$ cat src/rtl/serial_shifter_pkg.sv
// Shared definitions for the iterative one-bit-per-cycle shift unit:
// operation codes, FSM state encoding and default widths.
package serial_shifter_pkg;

    // Default data width and number of shift-amount bits that count.
    localparam int DATA_W = 32;
    localparam int AMT_W  = 5;

    // Shift operation selected by the controller.
    typedef enum logic [1:0] {
        SHIFT_SLL  = 2'b00,
        SHIFT_SRL  = 2'b01,
        SHIFT_SRA  = 2'b10,
        SHIFT_PASS = 2'b11
    } shift_op_e;

    // Sequencer states.
    typedef enum logic [1:0] {
        ST_IDLE  = 2'b00,
        ST_SHIFT = 2'b01,
        ST_FIN   = 2'b10
    } shift_state_e;

endpackage : serial_shifter_pkg

$ cat src/rtl/serial_shifter.sv
// Iterative shift unit: latches operand, amount and operation on an accepted
// start, shifts one bit per cycle, then pulses done with the final value.
// The visible result only changes on entry to FIN, so the ALUOut mux never
// sees a partially shifted word.
module serial_shifter
    import serial_shifter_pkg::*;
#(
    parameter int WIDTH = DATA_W,
    parameter int SHW   = AMT_W
) (
    input  logic             clk,
    input  logic             rst_n,
    input  logic             start,
    input  logic [1:0]       shiftop,
    input  logic [WIDTH-1:0] data_in,
    input  logic [WIDTH-1:0] amt32,
    output logic             busy,
    output logic             done,
    output logic [WIDTH-1:0] result
);

    shift_state_e     state_q,  state_d;
    shift_op_e        op_q,     op_d;
    logic [WIDTH-1:0] work_q,   work_d;
    logic [SHW-1:0]   count_q,  count_d;
    logic [WIDTH-1:0] result_q, result_d;
    logic [WIDTH-1:0] step;

    // Upper amount bits come from the extender and carry no information.
    logic unused_amt_hi;
    assign unused_amt_hi = ^amt32[WIDTH-1:SHW];

    // One-bit step of the latched operation.
    always_comb begin
        // NOTE: every signal written in a combinational block gets a default
        // first, so no path leaves it unassigned and no latch is inferred.
        step = work_q;
        case (op_q)
            SHIFT_SLL: step = {work_q[WIDTH-2:0], 1'b0};
            SHIFT_SRL: step = {1'b0, work_q[WIDTH-1:1]};
            SHIFT_SRA: step = {work_q[WIDTH-1], work_q[WIDTH-1:1]};
            default:   step = work_q;
        endcase
    end

    // State and datapath registers; reset clears everything immediately.
    always_ff @(posedge clk or negedge rst_n) begin
        // NOTE: all state here is reset, including the result, so an aborted
        // operation leaves no stale value behind.
        if (!rst_n) begin
            state_q  <= ST_IDLE;
            op_q     <= SHIFT_SLL;
            work_q   <= '0;
            count_q  <= '0;
            result_q <= '0;
        end else begin
            // NOTE: non-blocking assignments so every register samples the
            // pre-edge values regardless of statement order.
            state_q  <= state_d;
            op_q     <= op_d;
            work_q   <= work_d;
            count_q  <= count_d;
            result_q <= result_d;
        end
    end

    // Next-state and datapath update.
    always_comb begin
        state_d  = state_q;
        op_d     = op_q;
        work_d   = work_q;
        count_d  = count_q;
        result_d = result_q;
        case (state_q)
            ST_IDLE, ST_FIN: begin
                // FIN falls back to IDLE, but may also accept a new request.
                state_d = ST_IDLE;
                if (start) begin
                    work_d  = data_in;
                    count_d = amt32[SHW-1:0];
                    op_d    = shift_op_e'(shiftop);
                    if (amt32[SHW-1:0] == '0 || shiftop == SHIFT_PASS) begin
                        state_d  = ST_FIN;
                        result_d = data_in;
                    end else begin
                        state_d = ST_SHIFT;
                    end
                end
            end
            ST_SHIFT: begin
                // start is ignored here; the last step goes straight to result.
                work_d  = step;
                count_d = count_q - SHW'(1);
                if (count_q == SHW'(1)) begin
                    state_d  = ST_FIN;
                    result_d = step;
                end
            end
            default: state_d = ST_IDLE;
        endcase
    end

    // Status outputs decoded from the state.
    always_comb begin
        busy = (state_q == ST_SHIFT);
        done = (state_q == ST_FIN);
    end

    assign result = result_q;

endmodule : serial_shifter

$ cat config.mk
export PLATFORM = ihp-sg13g2
export DESIGN_NAME = serial_shifter
export DESIGN_NICKNAME = d
export VERILOG_FILES = /design/src/rtl/serial_shifter_pkg.sv /design/src/rtl/serial_shifter.sv
export SDC_FILE = /design/constraint.sdc
export NUM_CORES = 1
export LEC_CHECK = 0
export ABC_AREA = 0
export BUFFER_PORTS_ARGS = -buffer_cell sg13g2_buf_1
export CELL_PAD_IN_SITES_DETAIL_PLACEMENT = 1
export CELL_PAD_IN_SITES_GLOBAL_PLACEMENT = 1
export CORE_MARGIN = 25
export CORE_UTILIZATION = 40
export DETAILED_ROUTE_END_ITERATION = 16
export GPL_TIMING_DRIVEN = 0
export PLACE_DENSITY = 0.84
export SYNTH_ARGS = -nofsm -noshare
export SYNTH_HDL_FRONTEND = slang
export SYNTH_SLANG_ARGS = --single-unit
$ cat constraint.sdc
create_clock -name clk -period 1.2 [get_ports clk]
set_clock_uncertainty 0.1 [all_clocks]
set_input_delay 0.12 -clock clk [delete_from_list [all_inputs] [get_ports clk]]
set_output_delay 0.12 -clock clk [all_outputs]
set_load 0.02 [all_outputs]
* Word-level counts from Yosys, hierarchy flattened *
Cells that the tools add are included.

storage, ports and cells
  register bits = 73
  input port bits = 69
  output and inout port bits = 34
  logic and storage cells = 37

cells by class
  add/sub/neg operators = 1
  equality and inequality tests = 9
  multiplexer cells = 13
  reduce and logical (&&, ||, !) cells = 9

operators with widths
  operator                                                                  number
  32-bit 2-to-1 mux                                                         4
  32-bit one-hot mux with 2 select lines                                    2
  32-bit one-hot mux with 3 select lines                                    1
  5-bit one-hot mux with 2 select lines                                     1
  2-bit == test (second input constant)                                     3
  2-bit 2-to-1 mux                                                          3
  5-bit by 1-bit == test with 1-bit output (second input constant)          1
  5-bit zero test                                                           1
  5-bit 2-to-1 mux                                                          1
  5-bit by 1-bit subtractor with 5-bit output (second input constant)       1
  2-bit by 1-bit == test with 1-bit output (second input constant)          2
  2-bit zero test                                                           2
  2-bit inequality test (second input constant)                             2
  2-bit one-hot mux with 2 select lines                                     1
  2-bit AND reduction                                                       2
  4-bit AND reduction                                                       1
  2-bit by 1-bit inequality test with 1-bit output (second input constant)  1
  2-bit nonzero test                                                        1
  2-bit OR reduction                                                        1
  1-bit logical OR                                                          1

* Logic depth before layout (Yosys ltp) *
Gate-level depths: netlist (run 1).

  depth after elaboration = 5
  depth in mapped cells = 8
  gate-level depth less buffers = 5

* Least setup slack after synthesis (run 1) *
Ideal clock, no wire load.

  path kind = register -> register
  start point = reg state_q[1]
  end point = reg result_q[17], in the netlist result[17]
  setup time = 0.122 ns
  arrival time = 0.886 ns
  required time = 0.978 ns
  setup slack = 0.092 ns
  stages on the path, launching flop included = 9
  path buffers = 3
  period minus slack after synthesis = 1.108 ns
  cell sequence = dfrbpq_1 -> nand2b_2 -> buf_8 -> inv_8 -> nand3_1 -> o21ai_1 -> buf_8 -> buf_8 -> mux2_1

between the ends
  cells in the longest elaborated chain, start to end = 4
  elaborated cells between the ends (all ways) = 10
  those cells by class = 5 x eq/ne; 1 x mux; 4 x reduce/logical

RTL lines
  item                                                                                 RTL line              source
  start, declared                                                                      serial_shifter.sv:22  shift_state_e state_q, state_d;
  start signal, assigned                                                               serial_shifter.sv:59  state_q <= state_d;
  2-bit == test / 2-bit zero test (equally long branches)                              serial_shifter.sv:74  case (state_q)
  2-bit OR reduction                                                                   serial_shifter.sv:74
  2-bit inequality test (no source line) / 2-bit nonzero test (equally long branches)  -
  4-bit AND reduction (no source line)                                                 -
  end signal, assigned                                                                 serial_shifter.sv:63  result_q <= result_d;
  end, declared                                                                        serial_shifter.sv:26  logic [WIDTH-1:0] result_q, result_d;

Several ways; a longest one is shown, not always the timed one.
A chain may end at the register's enable or synchronous reset.

* Final worst setup path (run 1) *
  start point = reg state_q[1]
  end point = reg result_q[30], in the netlist result[30]

Same word-level chain as after synthesis.

==> summary.md, run 1 <==
| Metric | Value |
|---|---|
| Status | `complete, but fails checks` |
| Violated checks | `max-fanout violations, negative setup slack` |
| Via count | `3445` |
| Final WL | `~19000 um` |
| Syn_nets | `~400` |
| Arrival time worst endpoint | `between 1 and 1.5 ns` |
| Top cells by area, synth | `dfrbpq_1 50%, mux2_1 17%, a221oi_1 6.5%, buf_8 6.3%, o21ai_1 4.6%` |
| Count leader, synth | `dfrbpq_1` |
| Num CTS Buffers | `17` |
| Die width | `between 150 and 200 um` |
| Hold slack | `approximately 0.036 ns` |
| RR Startpoint | `state_q[1]$_DFFE_PN0P_` |
| Critical path type | `reg -> reg` |
| Syn avg cell area | `around 21 um2` |
| Area occupied by multi-input gates | `about 2900 um2` |
| Synth Register Bits | `between 70 and 80` |
| CTS clk-pin slew, worst paths | `approximately 0.03 ns` |
| Leakage | `just over 500 nW` |
| Initial Util | `0.417` |
| CP endpoint kind | `flip-flop` |
| Final cell count without fillers | `around 510` |
| Post-Synthesis Cells | `between 300 and 400` |
| Vias in the first global route | `between 3000 and 4000` |
| Post-Layout Inst Area | `roughly 9700 um2` |
| Placed cell count | `451` |
| CTS tree | `built` |
| Final ANT Viol Nets | `0` |
| CP Launch Type | `flip-flop` |
| Worst skew pair latency | `0.34 ns` |
| VDD IR-drop max | `11.4 mV` |
| Tcrit/Tclk final | `1.11` |
| WL/cell | `between 30 and 40 um` |
| Mapped Area | `between 7000 and 8000 um2` |
| Synthesis Warnings | `1` |
| First-pass GRT wire length | `approximately 28000 um` |
| Post-route DRC | `0` |
| Min Tclk post-route | `approximately 1.3 ns` |
| Initial DRT Pass Iterations | `4` |
| Final setup vio count | `67` |
| Register-to-Register Setup Slack | `-0.13 ns` |
| Number of DRC markers in iteration 0 | `around 220` |
| Synth cell types | `30` |
| FF+latch area | `roughly 3600 um2` |
| Leading area contributor after synthesis | `dfrbpq_1` |
| Floorplan core area | `about 17000 um2` |
| Max-fanout violation count | `1` |
| Seq/Total Area, Yosys | `0.501` |
| Max-Cap Viols | `0` |
| Synth top cells by count | `73 x dfrbpq_1, 67 x mux2_1, 36 x o21ai_1` |
| Number of port buffers | `75` |
| Global route overflow | `0` |
| Rows | `34` |
| Hold Vio Cnt, Final | `0` |
| Slew Limit Fails | `0` |
| Die height | `between 150 and 200 um` |
| RSZ-0062 raised after global routing | `yes` |
| # clock sinks | `73` |
| Worst slew pin tran | `0.255 ns` |
| Largest net degree at the start of global routing | `17` |
| Dominant synthesized flop cell | `dfrbpq_1` |
| # IOs | `about 100` |
| Setup slack after layout | `-0.131 ns` |
| Top cell type's share of synthesized area | `0.501` |
| Worst setup path startpoint | `state_q[1]$_DFFE_PN0P_` |
| DP HPWL | `12900 um` |
| Area after DPL | `~8000 um2` |
| Hold Crit Class | `in -> reg` |
| Full die area | `roughly 34000 um2` |
| Longest Clk Path Bufs | `2` |
| Pwr Density | `1580 nW/um2` |
| CTS Root Cell | `buf_4` |
| Worst slew margin | `0.898` |
| Syn-to-layout area delta | `35.6%` |
| HP Start | `data_in[13]` |
| FMAX | `between 700 and 800 MHz` |
| Final Wtd Congestion | `about 0.5` |
| N_diodes | `0` |
| Tot GR Track Use | `0.0744` |
| Share of cells above drive strength 1 | `0.193` |
| CP max FO | `8` |
| H-tree levels | `4` |
| Nets | `~570` |
| Fillcell total | `roughly 1100` |
| Vias/cell | `6.77` |
| Critical Path RT | `about 1.3 ns` |
| Antenna violations before repair | `0` |
| Tap cells | `0` |
## registers in the layout, indices dropped and copies added, names as in the netlist
| signal | count |
|---|---|
| state_q | 2 |
| work_q | 32 |
| op_q | 2 |
| count_q | 5 |
| result | 32 |
## layout make-up
type,instances,area share
Buffer,26,0.0722
Clock buffer,17,0.0405
Clock inverter,7,0.00394
Inverter,4,0.00357
Multi-Input combinational cell,231,0.300
Sequential cell,73,0.370
Timing Repair Buffer,151,0.209
## worst paths after layout
kind	end	depth (start not counted)
max in group asynchronous	result[0]$_DFFE_PN0P_	4
hold / removal	result[13]$_DFFE_PN0P_	4
min in group asynchronous	work_q[17]$_DFFE_PN0P_	2
setup reg to reg	result[30]$_DFFE_PN0P_	10
hold reg to reg	result[12]$_DFFE_PN0P_	1
setup / recovery	result[30]$_DFFE_PN0P_	10
## placed cells by master, fill, tap and decap left out, types with 2 or more instances in the layout
master	n
inv_1	10
nor2b_1	3
and2_1	3
nand2_2	2
a221oi_1	32
buf_1	107
mux2_1	67
buf_2	8
nor2_2	9
dfrbpq_1	70
nor2_1	27
o21ai_1	36
nand3_1	33
buf_8	40
a22oi_1	3
buf_16	24
dlygate4sd3_1	9
nand2_1	4
dfrbpq_2	3
buf_4	6
## stage by stage
stage,total power [mW],setup slack (ns),TNS (ns),util
2_1_floorplan,9.73,0.0915,0,-
3_3_place_gp,10.9,-1.03,-74.62,0.449
3_5_place_dp,11.4,-0.708,-41.73,0.466
4_1_cts,14.4,-0.124,-4.92,0.546
5_1_grt,16.0,-0.189,-9.12,0.566
6_report,15.3,-0.131,-5.07,0.566
## routing by layer
metal	global-route usage	vias up	wire length, um
Metal1	-	1672	-
Metal2	0.195	1665	10800
Metal3	0.112	108	7740
Metal4	0.000930	0	698
Metal5	0	-	0
## worst max-delay path, cell delays in order, from the launching register on
cell      delay, ns
dfrbpq_1       0.18
nand2b_2       0.15
buf_16         0.11
inv_8          0.03
buf_16         0.06
buf_16         0.07
buf_16         0.07
buf_16         0.07
nor2_2         0.03
o21ai_1        0.19
mux2_1         0.15
## cells by family (layout without fill, tap and decap cells)
family                 after synthesis  after routing  share of synthesized area
AO/OA/AOI/OAI                       74             74                      0.120
XOR/XNOR                             1              1                    0.00204
buffers and inverters               33            205                     0.0974
flip-flops                          73             73                      0.501
multiplexers                        68             68                      0.173
AND/OR/NAND/NOR                     88             88                      0.106
## where the power goes
group	total [mW]	internal [mW]	switching, mW
registers	5.69	5.04	0.647
logic	7.86	4.41	3.45
clock network	1.70	1.02	0.679
## repair_timing
action / in CTS / in global routing
resized for setup: 85 / 32
endpoints found under the hold margin: 10 / 0
hold buffers: 9 / 0
pin swaps: 30 / 25
setup endpoints to repair: 72 / 70
setup buffers: 16 / 12
No activity file was read; power rests on OpenSTA's default activity.
==> run 2: changes to the inputs <==
--- a/config.mk
+++ b/config.mk
@@ -10,10 +10,11 @@
 export CELL_PAD_IN_SITES_DETAIL_PLACEMENT = 1
 export CELL_PAD_IN_SITES_GLOBAL_PLACEMENT = 1
 export CORE_MARGIN = 25
-export CORE_UTILIZATION = 40
+export CORE_UTILIZATION = 45
 export DETAILED_ROUTE_END_ITERATION = 16
 export GPL_TIMING_DRIVEN = 0
-export PLACE_DENSITY = 0.84
+export PLACE_DENSITY = 0.89
+export REMOVE_ABC_BUFFERS = 1
 export SYNTH_ARGS = -nofsm -noshare
 export SYNTH_HDL_FRONTEND = slang
 export SYNTH_SLANG_ARGS = --single-unit
==> constraint.sdc (replaced) <==
create_clock -name clk -period 1.33 [get_ports clk]
set_clock_uncertainty 0.1 [all_clocks]
set_input_delay 0.133 -clock clk [delete_from_list [all_inputs] [get_ports clk]]
set_output_delay 0.133 -clock clk [all_outputs]
set_load 0.02 [all_outputs]
==> run 2 against run 1 <==
  * Sequential power fell by 10%
  * Design area shrank 7.6%
  * Hold slack better by 0.0038 ns
  * The flow still finishes with violations (max-fanout violations, negative setup slack)
  * Sequential cell count unchanged
  * Die area is 8.1% lower
  * Clock power fell by 9%
==> summary.md, run 2 (synthesis gave the netlist of run 1 again) <==
| Metric | Value |
|---|---|
| Status | `complete, but fails checks` |
| Violated checks | `max-fanout violations, negative setup slack` |
| Min Tclk post-route | `approximately 1.5 ns` |
| Worst slew margin | `0.901` |
| VDD IR-drop max | `approximately 31 mV` |
| Tap cells | `0` |
| CP endpoint | `result[26]$_DFFE_PN0P_` |
| Die width | `around 180 um` |
| Critical Path RT | `around 1.5 ns` |
| Final WL | `roughly 18000 um` |
| Die height | `between 150 and 200 um` |
| Tcrit/Tclk final | `1.15` |
| Final TNS setup | `-4.83 ns` |
| Critical path type | `reg -> reg` |
| RSZ-0062 raised after global routing | `yes` |
| Final ANT Viol Nets | `0` |
| Full die area | `a little over 30000 um2` |
| Max-Cap Viols | `0` |
| Nets | `about 560` |
| CTS tree | `built` |
| Worst setup path startpoint | `state_q[1]$_DFFE_PN0P_` |
| Global route overflow | `0` |
| Arrival time worst endpoint | `1.65 ns` |
| Vias/cell | `around 6.7` |
| Crit-path max cell delay | `0.18 ns` |
| Final setup vio count | `between 40 and 50` |
| FMAX | `about 660 MHz` |
| CP endpoint kind | `flip-flop` |
| Vias in the first global route | `3537` |
| Syn-to-layout area delta | `25.2%` |
| CP Launch Type | `flip-flop` |
| Largest net degree at the start of global routing | `17` |
| First-pass GRT wire length | `approximately 27000 um` |
| Worst slew pin tran | `0.249 ns` |
| Initial Util | `0.471` |
| Post-route DRC | `0` |
| Share of cells above drive strength 1 | `0.151` |
| DP HPWL | `roughly 13000 um` |
| # clock sinks | `73` |
| Finished Core Util | `0.589` |
| Worst R2R Path Depth | `13` |
| N_diodes | `0` |
| Number of DRC markers in iteration 0 | `220` |
| Hold Path Stages | `4` |
| Setup slack after layout | `-0.194 ns` |
| CTS clk-pin slew, worst paths | `0.03 ns` |
| Hold Crit Class | `in -> reg` |
| Pwr Density | `roughly 1400 nW/um2` |
| Tot GR Track Use | `0.0769` |
| CP Cell Sequence | `nand2b_2, buf_8, buf_16, inv_16, buf_16, buf_16, buf_16, nand3_1, o21ai_1, buf_8, buf_16, buf_16, mux2_1` |
| Initial DRT Pass Iterations | `4` |
| Rows | `32` |
| Worst flop-to-flop path endpoint | `result[26]$_DFFE_PN0P_` |
| Leakage | `between 400 and 500 nW` |
| Longest Clk Path Bufs | `2` |
| CTS Root Cell | `buf_4` |
| Hold Vio Cnt, Final | `0` |
| Floorplan core area | `approximately 15000 um2` |
| # IOs | `~100` |
| Commonest non-fill, non-tap cell in the layout | `buf_1` |
| Register-to-Register Setup Slack | `-0.19 ns` |
| Final Wtd Congestion | `between 0.5 and 0.6` |
| Most frequent cells in the layout | `109 x buf_1, 70 x dfrbpq_1, 67 x mux2_1` |
| Number of port buffers | `75` |
| Most frequent cell on the critical path | `buf_16` |
| Crit-path slowest cell | `dfrbpq_1` |
| Worst path bufs/invs | `9` |
| H-tree levels | `4` |
| WL/cell | `~36 um` |
| Crit-path leading delay family | `buffers and inverters` |
| CP Depth | `13` |
| Antenna violations before repair | `0` |
| Max-fanout violation count | `1` |
| Worst skew pair latency | `0.34 ns` |
| Num CTS Buffers | `17` |
| Slew Limit Fails | `0` |
| RR Startpoint | `state_q[1]$_DFFE_PN0P_` |
| CP max FO | `8` |
| Via count | `between 3000 and 4000` |
## run 2: cell count changes in the layout (fill, tap and decap cells not counted), sizes merged
| cell | delta |
|---|---|
| buf | -12 |
| dlygate4sd3 | +1 |
## run 2: worst min path at each step
stage | startpoint | end | slack, ns
finish | data_in[30] | result[30]$_DFFE_PN0P_ | 0.04
floorplan | rst_n | count_q[0]$_DFFE_PN0P_ | 0.13
detailed placement | result[7]$_DFFE_PN0P_ | result[7]$_DFFE_PN0P_ | 0.21
global placement | result[19]$_DFFE_PN0P_ | result[19]$_DFFE_PN0P_ | 0.21
global route | rst_n | work_q[16]$_DFFE_PN0P_ | 0.04
CTS | rst_n | work_q[16]$_DFFE_PN0P_ | 0.04
## run 2: area by class of cell
class                           instances  area (um2)
Sequential cell                        73        3580
Clock buffer                           17         392
Clock inverter                          7        38.1
Multi-Input combinational cell        231        2870
Inverter                                4        50.8
Fill cell                             926        6220
Timing Repair Buffer                  166        2000
## run 2: power breakdown
| group | switching [mW] | total (mW) | internal [mW] |
|---|---|---|---|
| registers | 0.573 | 5.12 | 4.55 |
| clock network | 0.619 | 1.54 | 0.923 |
| logic | 2.79 | 5.84 | 3.05 |
| total | 3.98 | 12.5 | 8.52 |
## run 2: through the flow
step / std cells / instance area (um2) / hold slack [ns] / power, mW / worst slack, ns
global placement: 383 / 7020 / 0.206 / 8.95 / -1.54
floorplan: 308 / 6470 / 0.129 / 7.94 / -0.783
global route: 498 / 8930 / 0.0354 / 13.2 / -0.230
detailed placement: 439 / 7420 / 0.209 / 9.48 / -1.60
CTS: 485 / 8590 / 0.0352 / 11.9 / -0.185
finish: 498 / 8930 / 0.0396 / 12.5 / -0.194
## run 2: routing by layer
layer / part of all wire / wire (um) / track usage / vias up
Metal1: - / - / - / 1639
Metal2: 0.57 / 10300 / 0.204 / 1629
Metal5: 0 / 0 / 0 / -
Metal4: 0.018 / 326 / 0.000576 / 0
Metal3: 0.41 / 7310 / 0.114 / 63
## run 2: worst reg2reg max path, stage by stage, from the launching register on
cell,delay [ns]
dfrbpq_1,0.18
nand2b_2,0.13
buf_8,0.09
buf_16,0.07
inv_16,0.03
buf_16,0.06
buf_16,0.06
buf_16,0.06
nand3_1,0.08
o21ai_1,0.08
buf_8,0.14
buf_16,0.09
buf_16,0.08
mux2_1,0.16
## run 2: timing repair
| item | in CTS | in global routing |
|---|---|---|
| pin swaps | 7 | 16 |
| endpoints found under the setup margin | 71 | 67 |
| setup buffers | 20 | 14 |
| hold buffers | 10 | 0 |
| gates resized for setup | 78 | 34 |
| endpoints found under the hold margin | 12 | 0 |
| gates cloned | 0 | 0 |
==> run 3: changes to the inputs <==
--- a/config.mk
+++ b/config.mk
@@ -15,6 +15,7 @@
 export GPL_TIMING_DRIVEN = 0
 export PLACE_DENSITY = 0.89
 export REMOVE_ABC_BUFFERS = 1
+export SETUP_SLACK_MARGIN = 0.1
 export SYNTH_ARGS = -nofsm -noshare
 export SYNTH_HDL_FRONTEND = slang
 export SYNTH_SLANG_ARGS = --single-unit
==> run 3 against run 2 <==
  * The flow still finishes with violations (max-fanout violations, negative setup slack)
  * Hold slack better by 0.0073 ns
  * Non-clock buffer count is 7 higher
  * Register-to-register slack worse by 0.13 ns
  * First-iteration DRC count grew 17%
  * Routed wire length is 7.6% higher
  * Critical path depth up 1
  * Setup slack got worse by 0.13 ns
  * Sequential cell count did not move
  * Sequential power about the same
  * Critical endpoint is now count_q[4]$_DFFE_PN0P_
  * Largest power group unchanged
==> summary.md, run 3 (synthesis gave the netlist of run 1 again) <==
| Metric | Value |
|---|---|
| Slew Limit Fails | `0` |
| Worst flop-to-flop path endpoint | `count_q[4]$_DFFE_PN0P_` |
| Pwr Density | `~1400 nW/um2` |
| Critical Path RT | `around 1.4 ns` |
| Arrival time worst endpoint | `between 1.5 and 2 ns` |
| N_diodes | `0` |
| Final Wtd Congestion | `0.514` |
| Pwr Total | `roughly 14 mW` |
| FF+latch area | `3580 um2` |
| Tcrit/Tclk final | `1.24` |
| Final setup vio count | `between 70 and 80` |
| Final cell count without fillers | `~500` |
| Vias/cell | `6.86` |
| Most frequent cells in the layout | `103 x buf_1, 69 x dfrbpq_1, 67 x mux2_1` |
| Worst R2R Path Depth | `14` |
| Register-to-Register Setup Slack | `-0.32 ns` |
| Number of port buffers | `75` |
| Tap cells | `0` |
| Full die area | `approximately 31000 um2` |
| Rows | `32` |
| CP Launch Type | `flip-flop` |
| Max-fanout violation count | `1` |
| RSZ-0062 raised after global routing | `yes` |
| Leakage | `391 nW` |
| Final ANT Viol Nets | `0` |
| Min Tclk post-route | `about 1.7 ns` |
| Number of DRC markers in iteration 0 | `between 200 and 300` |
| Num CTS Buffers | `17` |
| RR Startpoint | `state_q[1]$_DFFE_PN0P_` |
| Share of cells above drive strength 1 | `0.178` |
| CTS tree | `built` |
| Max-Cap Viols | `0` |
| Worst skew pair latency | `between 0.3 and 0.4 ns` |
| Hold Crit Class | `in -> async` |
| Final WL | `19300 um` |
| VDD IR-drop max | `22.3 mV` |
| Finished Core Util | `0.633` |
| CTS clk-pin slew, worst paths | `0.03 ns` |
| Floorplan core area | `~15000 um2` |
| Syn-to-layout area delta | `34.4%` |
| Violated checks | `max-fanout violations, negative setup slack` |
| DP HPWL | `about 13000 um` |
| # clock sinks | `between 70 and 80` |
| H-tree levels | `4` |
| First-pass GRT wire length | `~28000 um` |
| Antenna violations before repair | `0` |
| Routed length on Metal4 | `roughly 700 um` |
| Worst slew margin | `0.902` |
| Status | `complete, but fails checks` |
| Commonest non-fill, non-tap cell in the layout | `buf_1` |
| Metal2 wire length | `~11000 um` |
| Worst slew pin tran | `approximately 0.25 ns` |
| Metal3 Wirelength | `between 7000 and 8000 um` |
| CTS Root Cell | `buf_4` |
| Fillcell total | `about 900` |
| Die height | `approximately 180 um` |
| Largest net degree at the start of global routing | `17` |
| Placed cell count | `around 440` |
| Critical path type | `reg -> reg` |
| Initial Util | `0.471` |
| Vias in the first global route | `3647` |
| FMAX | `around 600 MHz` |
| CP endpoint kind | `flip-flop` |
| Setup slack after layout | `-0.320 ns` |
| Hold Vio Cnt, Final | `0` |
| WL/cell | `~38 um` |
| Nets | `around 570` |
| Tot GR Track Use | `0.0824` |
| CP max FO | `6` |
| Longest Clk Path Bufs | `2` |
| Post-route DRC | `0` |
| Via count | `approximately 3500` |
| Die width | `176 um` |
| Initial DRT Pass Iterations | `4` |
| Global route overflow | `0` |
| Area occupied by multi-input gates | `2870 um2` |
| # IOs | `slightly above 100` |
run 3: per-stage QoR:
| step | area (um2) | setup TNS (ns) | hold slack [ns] | setup slack, ns |
|---|---|---|---|---|
| floorplan | 6470 | -30.36 | 0.129 | -0.783 |
| global placement | 7020 | -136.96 | 0.206 | -1.54 |
| detailed placement | 7420 | -68.13 | 0.209 | -1.60 |
| CTS | 9190 | -11.91 | 0.0292 | -0.233 |
| global route | 9590 | -19.91 | 0.0291 | -0.370 |
| finish | 9590 | -15.53 | 0.0469 | -0.320 |
run 3: how the worst max path moves through the flow:
stage	startpoint	to	slack (ns)	cells after the start
floorplan	state_q[0]$_DFFE_PN0P_	result[0]$_DFFE_PN0P_	-0.78	3
finish	state_q[1]$_DFFE_PN0P_	count_q[4]$_DFFE_PN0P_	-0.32	14
global route	state_q[1]$_DFFE_PN0P_	count_q[4]$_DFFE_PN0P_	-0.37	14
CTS	state_q[1]$_DFFE_PN0P_	result[21]$_DFFE_PN0P_	-0.23	14
global placement	amt32[3]	result[15]$_DFFE_PN0P_	-1.54	5
detailed placement	state_q[1]$_DFFE_PN0P_	result[27]$_DFFE_PN0P_	-1.60	15
run 3: layer usage:
metal	up-vias	part of all wire	global-route usage
Metal4	0	0.037	0
Metal2	1716	0.56	0.222
Metal1	1643	-	-
Metal5	-	0	0
Metal3	103	0.40	0.119
run 3: report_power, final:
part           switching, mW  total [mW]  internal (mW)
clock network          0.628        1.55          0.922
logic                   3.04        6.94           3.90
registers              0.594        5.15           4.55
run 3: area by class of cell:
cell class,count,area share
clock buffers,17,0.0409
clock inverters,7,0.00397
repair buffers,173,0.277
multi-input cells,231,0.299
flip-flops and latches,73,0.374
inverters,4,0.00530
run 3: timing repair:
action	4_1_cts	5_1_grt
pin swaps	25	7
setup endpoints to repair	71	71
cloned	0	0
hold buffers	10	0
resized for setup	122	30
setup buffers	29	7
endpoints found under the hold margin	12	0
run 3: critical path, cell delays in order (launching register included):
cell      delay (ns)
dfrbpq_2        0.19
nand2b_2        0.12
buf_8           0.09
buf_16          0.07
buf_16          0.07
inv_16          0.03
buf_16          0.06
buf_16          0.06
buf_16          0.06
buf_2           0.09
buf_16          0.08
nand3b_1        0.10
buf_1           0.12
o21ai_1         0.15
nand3_1         0.12
